File: config.mk
export PLATFORM = ihp-sg13g2
export DESIGN_NAME = sound_arbiter
export DESIGN_NICKNAME = d
export VERILOG_FILES = /design/src/rtl/sound_arbiter.sv
export SDC_FILE = /design/constraint.sdc
export NUM_CORES = 1
export LEC_CHECK = 0
export ABC_AREA = 1
export BUFFER_PORTS_ARGS = -buffer_cell sg13g2_buf_4
export CAP_MARGIN = 0
export CORE_ASPECT_RATIO = 0.75
export CORE_MARGIN = 20
export CORE_UTILIZATION = 52
export DETAILED_ROUTE_END_ITERATION = 10
export HOLD_SLACK_MARGIN = 0.06
export PLACE_DENSITY = 0.77
export SLEW_MARGIN = 10
export SYNTH_ARGS = -nofsm -noshare
export SYNTH_HDL_FRONTEND = slang
export SYNTH_SLANG_ARGS = --single-unit
File: constraint.sdc
create_clock -name clk -period 1.7 [get_ports clk]
set_input_delay 0.255 -clock clk [delete_from_list [all_inputs] [get_ports clk]]
set_output_delay 0.255 -clock clk [all_outputs]
set_load 0.01 [all_outputs]
File: src/rtl/sound_arbiter.sv
// sound_arbiter: selects one of NUM_CH sound sources for the tone/audio stage.
// Channel 0 is the background source; higher-index event channels pre-empt
// lower ones, hold the output for HOLD_CYCLES, and queue lower-priority events.
module sound_arbiter #(
  parameter int unsigned NUM_CH      = 4,
  parameter int unsigned TONE_W      = 4,
  parameter int unsigned HOLD_CYCLES = 12_500_000,
  parameter logic [1:0]  WIN_CODE    = 2'b10,
  parameter int unsigned WIN_CH      = NUM_CH - 1
) (
  input  logic                       clk,
  input  logic                       resetN,
  input  logic                       enableSound,
  input  logic [1:0]                 levelCode,
  input  logic [NUM_CH-1:0]          req,
  input  logic [NUM_CH-1:0]          enable_in,
  input  logic [NUM_CH*TONE_W-1:0]   tone_in,
  output logic                       enable_out,
  output logic [TONE_W-1:0]          tone,
  output logic [$clog2(NUM_CH)-1:0]  active_ch,
  output logic                       busy
);

  localparam int unsigned CH_W  = $clog2(NUM_CH);
  localparam int unsigned CNT_W = $clog2(HOLD_CYCLES + 1);
  localparam logic [CNT_W-1:0]  RELOAD  = CNT_W'(HOLD_CYCLES - 1);
  localparam logic [CH_W-1:0]   WIN_IDX = CH_W'(WIN_CH);
  localparam logic [NUM_CH-1:0] EV_MASK = ~(NUM_CH'(1));

  typedef enum logic [1:0] {S_IDLE, S_PLAY, S_FORCED, S_MUTE} state_t;

  state_t              state, state_nx;
  logic [CH_W-1:0]     cur, cur_nx;
  logic [CNT_W-1:0]    cnt, cnt_nx;
  logic [NUM_CH-1:0]   pend, pend_nx;   // bit 0 is never set
  logic                en_nx, busy_nx;
  logic [TONE_W-1:0]   tone_nx;

  logic [NUM_CH-1:0]   req_ev, hi_oh, cur_oh, merged, mhi_oh;
  logic [CH_W-1:0]     hi, mhi;

  // Highest set index among bits 1..NUM_CH-1 (0 when none set)
  function automatic logic [CH_W-1:0] highest(input logic [NUM_CH-1:0] v);
    logic [CH_W-1:0] r;
    r = '0;
    for (int i = 1; i < NUM_CH; i++) begin
      if (v[i]) r = CH_W'(i);
    end
    return r;
  endfunction

  // State register
  always_ff @(posedge clk or negedge resetN) begin
    if (!resetN) state <= S_IDLE;
    else         state <= state_nx;
  end

  // Datapath and output registers
  always_ff @(posedge clk or negedge resetN) begin
    if (!resetN) begin
      cur        <= '0;
      cnt        <= '0;
      pend       <= '0;
      enable_out <= 1'b0;
      tone       <= '0;
      busy       <= 1'b0;
    end else begin
      cur        <= cur_nx;
      cnt        <= cnt_nx;
      pend       <= pend_nx;
      enable_out <= en_nx;
      tone       <= tone_nx;
      busy       <= busy_nx;
    end
  end

  assign active_ch = cur;

  // Next-state arbitration and next output selection
  always_comb begin
    state_nx = state;
    cur_nx   = cur;
    cnt_nx   = cnt;
    pend_nx  = pend;
    en_nx    = 1'b0;
    tone_nx  = '0;
    busy_nx  = 1'b0;
    req_ev   = req & EV_MASK;
    hi       = highest(req_ev);
    hi_oh    = NUM_CH'(1) << hi;
    cur_oh   = NUM_CH'(1) << cur;
    merged   = (pend | req_ev) & EV_MASK;
    mhi      = highest(merged);
    mhi_oh   = NUM_CH'(1) << mhi;

    if (!enableSound) begin
      state_nx = S_MUTE;
      cur_nx   = '0;
      cnt_nx   = '0;
      pend_nx  = '0;
    end else begin
      case (state)
        S_MUTE: begin
          state_nx = S_IDLE;
          cur_nx   = '0;
          cnt_nx   = '0;
          pend_nx  = '0;
        end
        S_FORCED: begin
          cnt_nx  = '0;
          pend_nx = '0;
          if (levelCode != WIN_CODE) begin
            state_nx = S_IDLE;
            cur_nx   = '0;
          end else begin
            cur_nx = WIN_IDX;
          end
        end
        S_IDLE, S_PLAY: begin
          if (levelCode == WIN_CODE) begin
            state_nx = S_FORCED;
            cur_nx   = WIN_IDX;
            cnt_nx   = '0;
            pend_nx  = '0;
          end else if (state == S_IDLE) begin
            if (req_ev != '0) begin
              state_nx = S_PLAY;
              cur_nx   = hi;
              cnt_nx   = RELOAD;
              pend_nx  = merged & ~hi_oh;
            end
          end else if ((req_ev != '0) && (hi > cur)) begin
            // Pre-empt: the interrupted channel is dropped, not queued
            cur_nx  = hi;
            cnt_nx  = RELOAD;
            pend_nx = merged & ~hi_oh & ~cur_oh;
          end else if ((req_ev != '0) && (hi == cur)) begin
            cnt_nx  = RELOAD;
            pend_nx = merged & ~hi_oh;
          end else if (cnt == '0) begin
            // Expiry: start the best queued event back-to-back, else go idle
            if (merged != '0) begin
              cur_nx  = mhi;
              cnt_nx  = RELOAD;
              pend_nx = merged & ~mhi_oh;
            end else begin
              state_nx = S_IDLE;
              cur_nx   = '0;
              pend_nx  = '0;
            end
          end else begin
            cnt_nx  = cnt - CNT_W'(1);
            pend_nx = merged;
          end
        end
        default: begin
          state_nx = S_IDLE;
          cur_nx   = '0;
          cnt_nx   = '0;
          pend_nx  = '0;
        end
      endcase
    end

    if (state_nx != S_MUTE) begin
      for (int i = 0; i < NUM_CH; i++) begin
        if (cur_nx == CH_W'(i)) begin
          en_nx   = enable_in[i];
          tone_nx = tone_in[i*TONE_W +: TONE_W];
        end
      end
    end
    busy_nx = (state_nx == S_PLAY) || (state_nx == S_FORCED);
  end

endmodule

## Word level (Yosys, flattened, before mapping)

Cells that the tools add are included.

- Register bits: 38
- Output and inout port bits: 8
- Word-level logic and storage cells: 98

- $add $sub $neg: 1
- $lt $le $gt $ge: 1
- Equality and inequality tests: 14
- Shifts and indexed selects: 3
- Muxes and demuxes: 54
- Bitwise gates (word level): 7
- Reductions and logical operators: 11

Operator list:

| operator | count |
|---|---|
| $mux W24 | 8 |
| $mux W4 | 13 |
| $pmux W24 S2 | 1 |
| $mux W2 | 22 |
| $logic_not A24 Y1 | 1 |
| $sub A24 B1 Y24 const B | 1 |
| $and A4 B4 Y4 | 3 |
| $eq A2 B2 Y1 const B | 6 |
| $not A4 Y4 | 3 |
| $pmux W2 S3 | 2 |
| $shl A1 B2 Y4 const A | 3 |
| $ne A8 B8 Y1 const B | 1 |
| $pmux W4 S2 | 1 |
| $reduce_bool A4 Y1 | 2 |
| $mux W1 | 7 |
| $eq A2 B1 Y1 const B | 3 |
| $ne A5 B5 Y1 const B | 1 |
| $logic_not A2 Y1 | 2 |
| $ne A2 B2 Y1 const B | 2 |
| $or A4 B4 Y4 | 1 |
| $reduce_or A2 Y1 | 2 |
| $eq A2 B2 Y1 | 1 |
| $gt A2 B2 Y1 | 1 |
| $logic_and A1 B1 Y1 | 2 |
| other kinds (2) | 2 |

## Depth between registers and ports, before layout

Gate-level depths: netlist of the first run.

- Depth in word-level cells: 18
- Depth in mapped cells: 19

## Worst setup path before layout of the first run

Ideal clock, no wire load.

- Path type: reg-to-reg
- Start: reg cnt[0]
- End: reg tone[2]
- Setup time: 117 ps
- Arrival: 1,505 ps
- Required time: 1,583 ps
- Slack: 77 ps
- Cell stages (with the launch flop): 19
- Cell sequence: dfrbpq_1 > nor2_2 > nand2_2 > nor2_2 > nand3_1 > nor3_2 > nand4_1 > nor2_2 > nand2_2 > nand2_1 > nand3_1 > nand2_1 > nand2_2 > a21oi_2 > buf_8 > nand3_1 > nand2_1 > nor2_2 > nor2b_2

- Longest elaborated chain between the ends: 14
- Elaborated cells between the ends (all ways): 25
- Classes of those cells: eq/ne: 4; mux: 19; reduce/logical: 2

RTL lines:

| element | line | RTL |
|---|---|---|
| from (decl) | 34 | `logic [CNT_W-1:0] cnt, cnt_nx;` |
| from (signal assigned) | 69 | `cnt <= cnt_nx;` |
| $logic_not A24 Y1 * | 140 | `end else if (cnt == '0) begin` |
| $mux W2 * | 140 |  |
| $mux W2 * | 137 | `end else if ((req_ev != '0) && (hi == cur)) begin` |
| $mux W2 * | 132 | `end else if ((req_ev != '0) && (hi > cur)) begin` |
| $mux W2 * | 125 | `end else if (state == S_IDLE) begin` |
| $mux W2 * | 120 | `if (levelCode == WIN_CODE) begin` |
| $pmux W2 S3 * | 102 | `case (state)` |
| $mux W2 * | 96 | `if (!enableSound) begin` |
| via cur_nx[1] | 33 | `logic [CH_W-1:0] cur, cur_nx;` |
| $logic_not A2 Y1 | 167 | `if (cur_nx == CH_W'(i)) begin` |
| $mux W4 (3 in series) | 167 |  |
| $mux W4 * | 167 |  |
| $mux W4 * | 165 | `if (state_nx != S_MUTE) begin` |
| via tone_nx[2] | 37 | `logic [TONE_W-1:0] tone_nx;` |
| to (signal assigned) | 72 | `tone <= tone_nx;` |
| to (decl) | 19 | `output logic [TONE_W-1:0] tone,` |

The timed path passes the listed nets; every way through them passes the cells marked *.
A chain may end at the register's enable or synchronous reset.

## Worst setup path after layout of the first run

- Start: reg cnt[6]
- End: reg cnt[15]

- Longest elaborated chain between the ends: 8
- Elaborated cells between the ends (all ways): 11
- Classes of those cells: add/sub: 1; eq/ne: 1; mux: 7; reduce/logical: 2

RTL lines:

| element | line |
|---|---|
| $sub A24 B1 Y24 or $logic_not A24 Y1 (tied branches) | 152, 140 |
| $mux W24 | 140 |
| $mux W24 | 137 |
| $mux W24 | 132 |
| $mux W24 | 125 |
| $mux W24 | 120 |
| $pmux W24 S2 | 102 |
| $mux W24 | 96 |

Several ways; a longest one is shown, not always the timed one.

==> results.md, run 1 <==
* Pwr/cell area at about 350 mW/mm2
* Largest net degree at the start of global routing at 9
* DRC violations left at 0
* Hold crit path type: in2async
* FP Rows at 20
* ANT nets after route at 0
* Post-Synthesis Cells at ~330
* Global-route wire length before repair at 14.66 mm
* Max-slew violations at 0
* CP Class: reg2reg
* Total core area at around 0.0079 mm2
* # port buffers at 35
* Die height at 118.7 um
* Max frequency at around 550 MHz
* Slowest CP cell: dfrbpq_2
* RSZ-0062 raised after global routing: true
* Multi-input gate area at approximately 0.0023 mm2
* Peak VDD IR at around 7.4 mV
* Failing checks: negative setup slack
* Status: finished with violations
* H-tree Lvls at 3
* Post-place setup slack at -0.1113 ns
* CTS tree: done
* Share of the core filled with cells at 74.52%
* Die X at between 100 and 150 um
* Post-route minimum period at ~1.8 ns
* GP Congestion at 0.5228
* Critical path, cell by cell: nor2_2 > nand2_2 > nor2b_2 > nand3_1 > nor3_2 > nand4_1 > buf_2 > nor2_2 > buf_1 > buf_2 > nand4_1 > nand2_2 > inv_4 > nand3b_1 > nand3_1 > o21ai_1
* Clk pin slew, worst setup/hold paths at ~0.040 ns
* Synth Register Bits at 37
* Vias at roughly 2600
* Max-fanout violation count at 0
* Tcrit/Tclk final at 107.5%
* Clock Skews at roughly 0.0052 ns
* Post-synthesis net count at around 360
* Final setup violating endpoints at 29
* Final instance area at just under 0.006 mm2
* # clock sinks at 37
* Final hold vios at 0
* Gr ovfl total at 0
* Post-route worst setup slack at -0.1271 ns
* Synth Cell Area at between 0.004 and 0.005 mm2
* Tap Cells at 0
* Share of post-route cells with drive strength above 1 at 27.17%
* Worst setup SP type: register
* Root buffer cell: buf_4
* P_leak at 0.1656 uW
* Worst-Skew Late Latency at approximately 0.22 ns
* Die area at around 0.017 mm2
* Initial core utilization at between 50 and 60%
* I/O pins at 37
* Inserted Diodes at 0
* Crit Path Max Fanout at 7
* CTS buffer count at 9
* Ys Warns at 1
* Iteration-0 DRC count of the detailed router at between 150 and 200
* DP Wirelength at 7.210 mm
* Placed instance area at ~0.0054 mm2
* Req. time, crit path at 1.79 ns
* Hold slack final at 0.2418 ns
* Gr usage total at 7.352%
* Unique masters post-synth at 26
* Reg area at ~0.0018 mm2
* Avg Cell Area, Syn at around 13 um2
* Number of global-route vias before repair at 2561
* Area Growth Syn to Fin at 37.20%
* Slew headroom at approximately 90%
* DR pass1 iterations at 4
* Final Power at between 2000 and 2500 uW
* Critical Path Max Stage Delay at approximately 0.19 ns
* Worst setup EP type: register
* Synth Flop Type: dfrbpq_1
* Drt wl/cell at around 21 um
* Clk buf depth at 2
* Worst slew pin tran at 0.2396 ns
* CP arrival at approximately 1.9 ns
* Drt total wl at 9.524 mm
* Initial antenna violation count at 0
* Nets@finish at 488
* Register area share after synthesis at 42.19%
* Vias per cell at approximately 5.6
* Max Cap Violations at 0
* Fill cells at about 370
## power by group
part	switching [uW]	internal, uW
combinational	234	189
sequential	23.1	1230
clock	194	199
total	452	1620
## registers in the layout (all words and copies together) (netlist names)
name,flops
active_ch,2
busy,1
cnt,24
enable_out,1
pend,3
state,2
tone,4
## stage by stage
stage | cells | TNS [ns]
6_report | 460 | -2.014
5_1_grt | 460 | -5.831
4_1_cts | 451 | -0.6946
3_5_place_dp | 434 | -1.335
3_3_place_gp | 434 | -0.2951
2_1_floorplan | 327 | 0
## placed cells by master, fill, tap and decap left out, types with 9 or more instances in the layout
cell type,instances
nand2_2,17
a21oi_1,16
buf_8,11
buf_4,47
dfrbpq_1,34
nor2_2,13
o21ai_1,35
nand2_1,45
nor2_1,27
buf_1,69
inv_1,42
a21oi_2,9
nand3_1,35
## cell usage after synthesis (6+ instances only)
cell type / number / area (um2)
nand2_1: 52 / 377.4
nor2_1: 29 / 210.5
nor2_2: 11 / 119.8
inv_1: 41 / 223.2
a21oi_1: 23 / 208.7
nor2b_2: 6 / 76.20
dfrbpq_1: 37 / 1813
nor2b_1: 6 / 54.43
nand3_1: 35 / 317.5
o21ai_1: 35 / 317.5
nor3_1: 11 / 99.79
nand2_2: 10 / 108.9
## logic make-up after synthesis
logic type | after synthesis | synth area share (%)
DFF | 37 | 42.19
and+or+nand+nor | 176 | 35.94
AOI/OAI and AO/OA | 64 | 14.15
buffers and inverters | 47 | 6.715
xor gates and xnor gates | 3 | 1.014
## per-layer routing
| metal | vias up | track usage [%] | wire length (um) |
|---|---|---|---|
| Metal5 | - | 0 | 14 |
| Metal4 | 2 | 0 | 532 |
| Metal3 | 107 | 12.13 | 4103 |
| Metal2 | 1100 | 18.04 | 4874 |
| Metal1 | 1375 | - | - |
## critical path: cells and delay by family, from the launching register on
kind	cells	cell delay, ns
DFF	1	0.19
and+or+nand+nor	11	1.10
AOI/OAI and AO/OA	1	0.05
buffers and inverters	4	0.36
## final cells by class
cell class              count  share of cell area [%]
repair buffers            125                   23.33
clock inverters             3                  0.2770
inverters                  43                   4.217
flip-flops and latches     37                   30.84
multi-input cells         243                   39.12
clock buffers               9                   2.216
## timing repair
action,CTS,global route
hold buffers,0,0
gates resized for setup,15,39
setup endpoints to repair,23,31
pin swaps,9,13
setup buffers,5,11
## worst paths after layout
path	startpoint	endpoint	slack, ns	depth (start not counted)
min in group clk	enableSound	busy	0.26	3
max reg2reg	cnt[6]	cnt[15]	-0.13	16
max in group asynchronous	resetN	pend[1]	1.00	3
max	cnt[6]	cnt[15]	-0.13	16
min	resetN	cnt[19]	0.24	1
min reg2reg	cnt[15]	cnt[15]	0.30	2
No activity file was read; power rests on OpenSTA's default activity.
==> run 2, diff against run 1 <==
--- a/config.mk
+++ b/config.mk
@@ -5,15 +5,13 @@
 export SDC_FILE = /design/constraint.sdc
 export NUM_CORES = 1
 export LEC_CHECK = 0
-export ABC_AREA = 1
 export BUFFER_PORTS_ARGS = -buffer_cell sg13g2_buf_4
 export CAP_MARGIN = 0
-export CORE_ASPECT_RATIO = 0.75
 export CORE_MARGIN = 20
-export CORE_UTILIZATION = 52
+export CORE_UTILIZATION = 53
 export DETAILED_ROUTE_END_ITERATION = 10
 export HOLD_SLACK_MARGIN = 0.06
-export PLACE_DENSITY = 0.77
+export PLACE_DENSITY = 0.78
 export SLEW_MARGIN = 10
 export SYNTH_ARGS = -nofsm -noshare
 export SYNTH_HDL_FRONTEND = slang
==> run 2 against run 1 <==
The run now ends clean. Synthesized cell count rose by 0.61%. Clock power fell by 2%. Combinational power fell by 6.6%. Largest cell class unchanged. Sequential share of layout area rose by 2.4 points. Setup slack improved by 0.15 ns. Highest routed layer is now Metal4.
==> results.md, run 2 <==
* P_leak at ~0.18 uW
* Clock Skews at roughly 0.0053 ns
* Worst R2R Setup Slack at approximately 0.021 ns
* Worst slew pin tran at around 0.34 ns
* Delay-heaviest family, CP: simple AND/OR/NAND/NOR gates
* Synth Register Bits at 37
* Largest net degree at the start of global routing at 9
* I/O pins at 37
* Hold slack final at around 0.24 ns
* Gr usage total at a little over 7%
* Most common cell after layout, fill and taps aside: o21ai_1
* Synth Flop Type: dfrbpq_1
* Nets@finish at around 440
* Worst setup SP type: register
* Fill cells at 419
* Root buffer cell: buf_4
* Crit Path Max Fanout at 5
* Slew headroom at a little under nine tenths
* Max frequency at between 500 and 600 MHz
* CTS tree: done
* Unique masters post-synth at 28
* Post-Synthesis Cells at 329
* Share of post-route cells with drive strength above 1 at ~17%
* Synth top cells by count: 66 x o21ai_1, 41 x nor2_1, 37 x dfrbpq_1
* Drt wl/cell at between 20 and 25 um
* Peak VDD IR at between 2 and 3 mV
* ANT nets after route at 0
* H-tree Lvls at 3
* WL Metal4 at roughly 450 um
* Register area share after synthesis at 40.53%
* CP Class: reg2reg
* Ys Warns at 1
* Area Growth Syn to Fin at 22.11%
* Die area at between 0.015 and 0.02 mm2
* Most frequent cell after synthesis: o21ai_1
* Drt total wl at 8.975 mm
* Critical Path Max Stage Delay at 0.23 ns
* # clock sinks at 37
* Post-synthesis net count at 358
* Largest Register: cnt
* DR pass1 iterations at 4
* Initial antenna violation count at 0
* Post-route minimum period at approximately 1.7 ns
* Req. time, crit path at about 1.8 ns
* RSZ-0062 raised after global routing: true
* Clk buf depth at 2
* CP arrival at 1.77 ns
* Max reg flops at 24
* Share of the core filled with cells at approximately two thirds
* Status: completed
* Vias per cell at between 6 and 7
* CTS buffer count at 9
* Hold crit path type: in2async
* Global-route wire length before repair at between 10 and 15 mm
* # port buffers at 35
* Reg area at roughly 0.0018 mm2
* Multi-input gate area at around 0.0024 mm2
* Max-slew violations at 0
* Tap Cells at 0
* Placed Cells at just under 400
* Cell taking the most area after synthesis: dfrbpq_1
* CTS Hold Bufs at 0
* Top-area cell type share of the netlist area at about two fifths
* Initial core utilization at ~56%
* Final hold vios at 0
* Critical path, cell by cell: nor3_2 > nand4_1 > buf_1 > or4_1 > a221oi_1 > or3_1 > buf_8 > nand4_1 > nand3_1
* Largest cells by area after synthesis: dfrbpq_1 41%, o21ai_1 13%, nor2_1 6.7%
* Die height at 131.9 um
* Max-fanout violation count at 0
* FF-to-FF path depth at 9
* Reg2reg end: tone[2]
* Worst Path Buf+Inv at 2
* Most used cell, CP: nand4_1
* Final setup violating endpoints at 0
* GP Congestion at around 0.55
* Vias at between 2000 and 3000
* Worst setup EP type: register
* FP Rows at 23
* Inserted Diodes at 0
* Wl on Metal2 at roughly 4.6 mm
* Tcrit/Tclk final at a little over nine tenths
* Gr ovfl total at 0
* Die X at approximately 130 um
* Clk pin slew, worst setup/hold paths at about 0.040 ns
* Largest registers: cnt: 24 flops, tone: 4 flops, pend: 3 flops
* Setup_tns at 0 ns
* Metal3 wire len at around 4 mm
* Most frequent cells in the layout: 66 x o21ai_1, 49 x buf_4, 40 x nor2_1, 40 x buf_1, 35 x dfrbpq_1
* Iteration-0 DRC count of the detailed router at about 190
* DP Wirelength at 7.238 mm
* DRC violations left at 0
* Worst-Skew Late Latency at between 0.2 and 0.25 ns
* Number of global-route vias before repair at around 2500
* Synth Cell Area at roughly 0.0045 mm2
* Slowest CP cell: nand4_1
* Total core area at 0.007971 mm2
* Avg Cell Area, Syn at about 14 um2
* Pwr/cell area at 376.4 mW/mm2
* Worst r2r src: cnt[3]
* Max Cap Violations at 0
* Final Non-Filler Cells at between 400 and 500
[run 2: changes by cell type in the layout (fill, tap and decap cells not counted), sizes merged, moves of 7 or more]
cell	delta
a21o	+8
nand3	-25
nand2	-38
a21oi	-11
or2	+12
or3	+7
inv	-21
nand2b	+7
nor4	+8
buf	-37
o21ai	+31
[run 2: metal layers]
metal,global-route usage [%],up-vias,share of wire [%]
Metal1,-,1338,-
Metal2,18.20,1087,51
Metal4,0.05400,0,5.1
Metal3,11.29,88,44
Metal5,0,-,0
[run 2: cells by family after synthesis]
| logic type | synth area share (%) |
|---|---|
| simple gates | 31.64 |
| compound gates | 21.30 |
| buf+inv | 6.532 |
| flops | 40.53 |
[run 2: worst max path at each step]
stage                 end    from  cells after the start
3_3_place_gp      tone[2]  cnt[8]                      9
2_1_floorplan  enable_out  cnt[9]                      8
6_report          tone[2]  cnt[3]                      9
5_1_grt           tone[2]  cnt[8]                      9
4_1_cts           tone[2]  cnt[8]                      9
3_5_place_dp      tone[2]  cnt[8]                      9
[run 2: through the flow]
stage	power, uW	worst slack [ns]	instance area, um2
after floorplan	1501	0.02201	4473
after global routing	2140	-0.09717	5461
final	2056	0.02087	5461
after CTS	2044	0.002218	5352
after detailed placement	1654	0.03228	5206
after global placement	1644	0.06094	5206
[run 2: power breakdown]
| part | total [uW] | switching [uW] | internal, uW |
|---|---|---|---|
| Sequential | 1270 | 29.5 | 1240 |
| Combinational | 395 | 214 | 180 |
| Clock | 387 | 188 | 199 |
[run 2: layout make-up]
class                   instances  area share, %
clock buffers                   9          2.392
clock inverters                 3         0.2990
inverters                      22          2.193
multi-input cells             252          44.05
flip-flops and latches         37          33.26
repair buffers                 88          17.81
[run 2: repair_timing]
item | in CTS | in global routing
gates resized for setup | 0 | 13
setup buffers | 0 | 6
endpoints found under the setup margin | 0 | 25
==> run 3, diff against run 2 <==
--- a/config.mk
+++ b/config.mk
@@ -12,6 +12,7 @@
 export DETAILED_ROUTE_END_ITERATION = 10
 export HOLD_SLACK_MARGIN = 0.06
 export PLACE_DENSITY = 0.78
+export RECOVER_POWER = 50
 export SLEW_MARGIN = 10
 export SYNTH_ARGS = -nofsm -noshare
 export SYNTH_HDL_FRONTEND = slang
==> run 3 against run 2 <==
Clock skew about the same. Global-route usage unchanged. Critical path type unchanged. Largest cell class unchanged. Wire length about the same. Highest routed layer unchanged.
==> results.md, run 3 (synthesis results as in run 2) <==
* Largest Register: cnt
* Largest registers: cnt: 24 flops, tone: 4 flops, pend: 3 flops
* Vias per cell at just over 6
* Most common cell after layout, fill and taps aside: o21ai_1
* Clk buf depth at 2
* Max-slew violations at 0
* Die height at 131.9 um
* RSZ-0062 raised after global routing: true
* Pwr/cell area at approximately 380 mW/mm2
* Drt wl/cell at about 22 um
* CTS tree: done
* Gr usage total at under 10%
* Area Growth Syn to Fin at 21.91%
* Hold crit path type: in2reg
* Worst-Skew Late Latency at approximately 0.22 ns
* Worst slew pin tran at about 0.34 ns
* Final Non-Filler Cells at slightly above 400
* Req. time, crit path at between 1.5 and 2 ns
* H-tree Lvls at 3
* Post-route minimum period at 1.679 ns
* DR pass1 iterations at 4
* Tap Cells at 0
* Share of post-route cells with drive strength above 1 at between 10% and 20%
* Vias at ~2500
* DRC violations left at 0
* Tcrit/Tclk final at about 99%
* FP Rows at 23
* CTS buffer count at 9
* Crit Path Max Fanout at 5
* Root buffer cell: buf_4
* # clock sinks at 37
* Final setup violating endpoints at 0
* Iteration-0 DRC count of the detailed router at about 180
* Gr ovfl total at 0
* Global-route wire length before repair at about 14 mm
* # port buffers at 35
* Initial antenna violation count at 0
* I/O pins at 37
* Fill cells at ~420
* Worst setup SP type: register
* Max reg flops at 24
* CP arrival at approximately 1.8 ns
* Inserted Diodes at 0
* Final hold vios at 0
* Drt total wl at about 9.0 mm
* Reg2reg end: tone[2]
* Peak VDD IR at ~2.8 mV
* Slew headroom at a little under nine tenths
* Clk pin slew, worst setup/hold paths at roughly 0.040 ns
* Final Power at 2054 uW
* GP Congestion at 0.5532
* P_leak at approximately 0.19 uW
* Most frequent cells in the layout: 66 x o21ai_1, 48 x buf_4, 42 x buf_1
* FF-to-FF path depth at 9
* Worst setup EP type: register
* Status: completed
* Placed Cells at 393
* CP Capture Point: tone[2]
* Worst r2r src: cnt[3]
* DP Wirelength at ~7.2 mm
* CP Launch Point: cnt[3]
* Clock Skews at ~0.0054 ns
* Die area at ~0.017 mm2
* Post-route worst setup slack at 0.02093 ns
* Max Cap Violations at 0
* Nets@finish at 439
* Die X at roughly 130 um
* CP Class: reg2reg
* Reg area at approximately 0.0018 mm2
* Max-fanout violation count at 0
* Max frequency at about 600 MHz
* Number of global-route vias before repair at about 2500
* Largest net degree at the start of global routing at 9
* Initial core utilization at between 50% and 60%
* Total core area at 0.007971 mm2
* Worst R2R Setup Slack at 0.02 ns
* Post-place setup slack at between 0.03 and 0.04 ns
* ANT nets after route at 0
* Multi-input gate area at roughly 0.0024 mm2
==> run 3: cell types whose count changed in the layout (fill, tap and decap cells not counted) <==
cell and delta:
buf_1 +2, buf_4 -1, buf_2 -1
==> run 3: layer usage <==
layer | wire length [um] | global-route usage [%] | share of wire (%) | vias up
Metal5 | 0 | 0 | 0 | -
Metal1 | - | - | - | 1338
Metal2 | 4588 | 18.20 | 51 | 1082
Metal3 | 3923 | 11.29 | 44 | 88
Metal4 | 459 | 0.05400 | 5.1 | 0
==> run 3: worst min-delay path by stage <==
| stage | startpoint | endpoint | slack [ns] | depth (start not counted) |
|---|---|---|---|---|
| final | enable_in[0] | enable_out | 0.24 | 3 |
| after global routing | enable_in[0] | enable_out | 0.23 | 3 |
| after CTS | tone_in[3] | tone[3] | 0.22 | 3 |
| after detailed placement | cnt[13] | cnt[13] | 0.29 | 2 |
| after global placement | cnt[23] | cnt[23] | 0.29 | 2 |
| after floorplan | cnt[19] | cnt[19] | 0.27 | 2 |
==> run 3: area by class of cell <==
type | count | share of cell area [%]
clock buffers | 9 | 2.396
clock inverters | 3 | 0.2995
inverters | 22 | 2.196
multi-input cells | 252 | 44.13
flip-flops and latches | 37 | 33.31
repair buffers | 88 | 17.67
==> run 3: report_power, final <==
group	switching [uW]	total [uW]	internal [uW]
sequential	29.5	1270	1240
combinational	214	393	179
clock	188	387	199
total	432	2050	1620
==> run 3: metrics by stage <==
| step | hold slack [ns] | cell area, um2 | utilization (%) | TNS (ns) |
|---|---|---|---|---|
| after floorplan | 0.2685 | 4473 | - | 0 |
| after global placement | 0.2856 | 5206 | 65.31 | 0 |
| after detailed placement | 0.2940 | 5206 | 65.31 | 0 |
| after CTS | 0.2237 | 5352 | 67.15 | 0 |
| after global routing | 0.2266 | 5452 | 68.40 | -0.4450 |
| final | 0.2388 | 5452 | 68.40 | 0 |
==> run 3: critical path, stage by stage, from the launching register on <==
cell and delay [ns]:
dfrbpq_1 0.22, nor3_2 0.14, nand4_1 0.23, buf_1 0.13
or4_1 0.18, a221oi_1 0.19, or3_1 0.19, buf_8 0.10
nand4_1 0.11, nand3_1 0.07
==> run 3: repair_timing <==
| action | in CTS | in global routing |
|---|---|---|
| hold endpoints to repair | 0 | 0 |
| resized for setup | 0 | 13 |
| hold buffers | 0 | 0 |
| setup buffers | 0 | 6 |
| setup endpoints to repair | 0 | 25 |
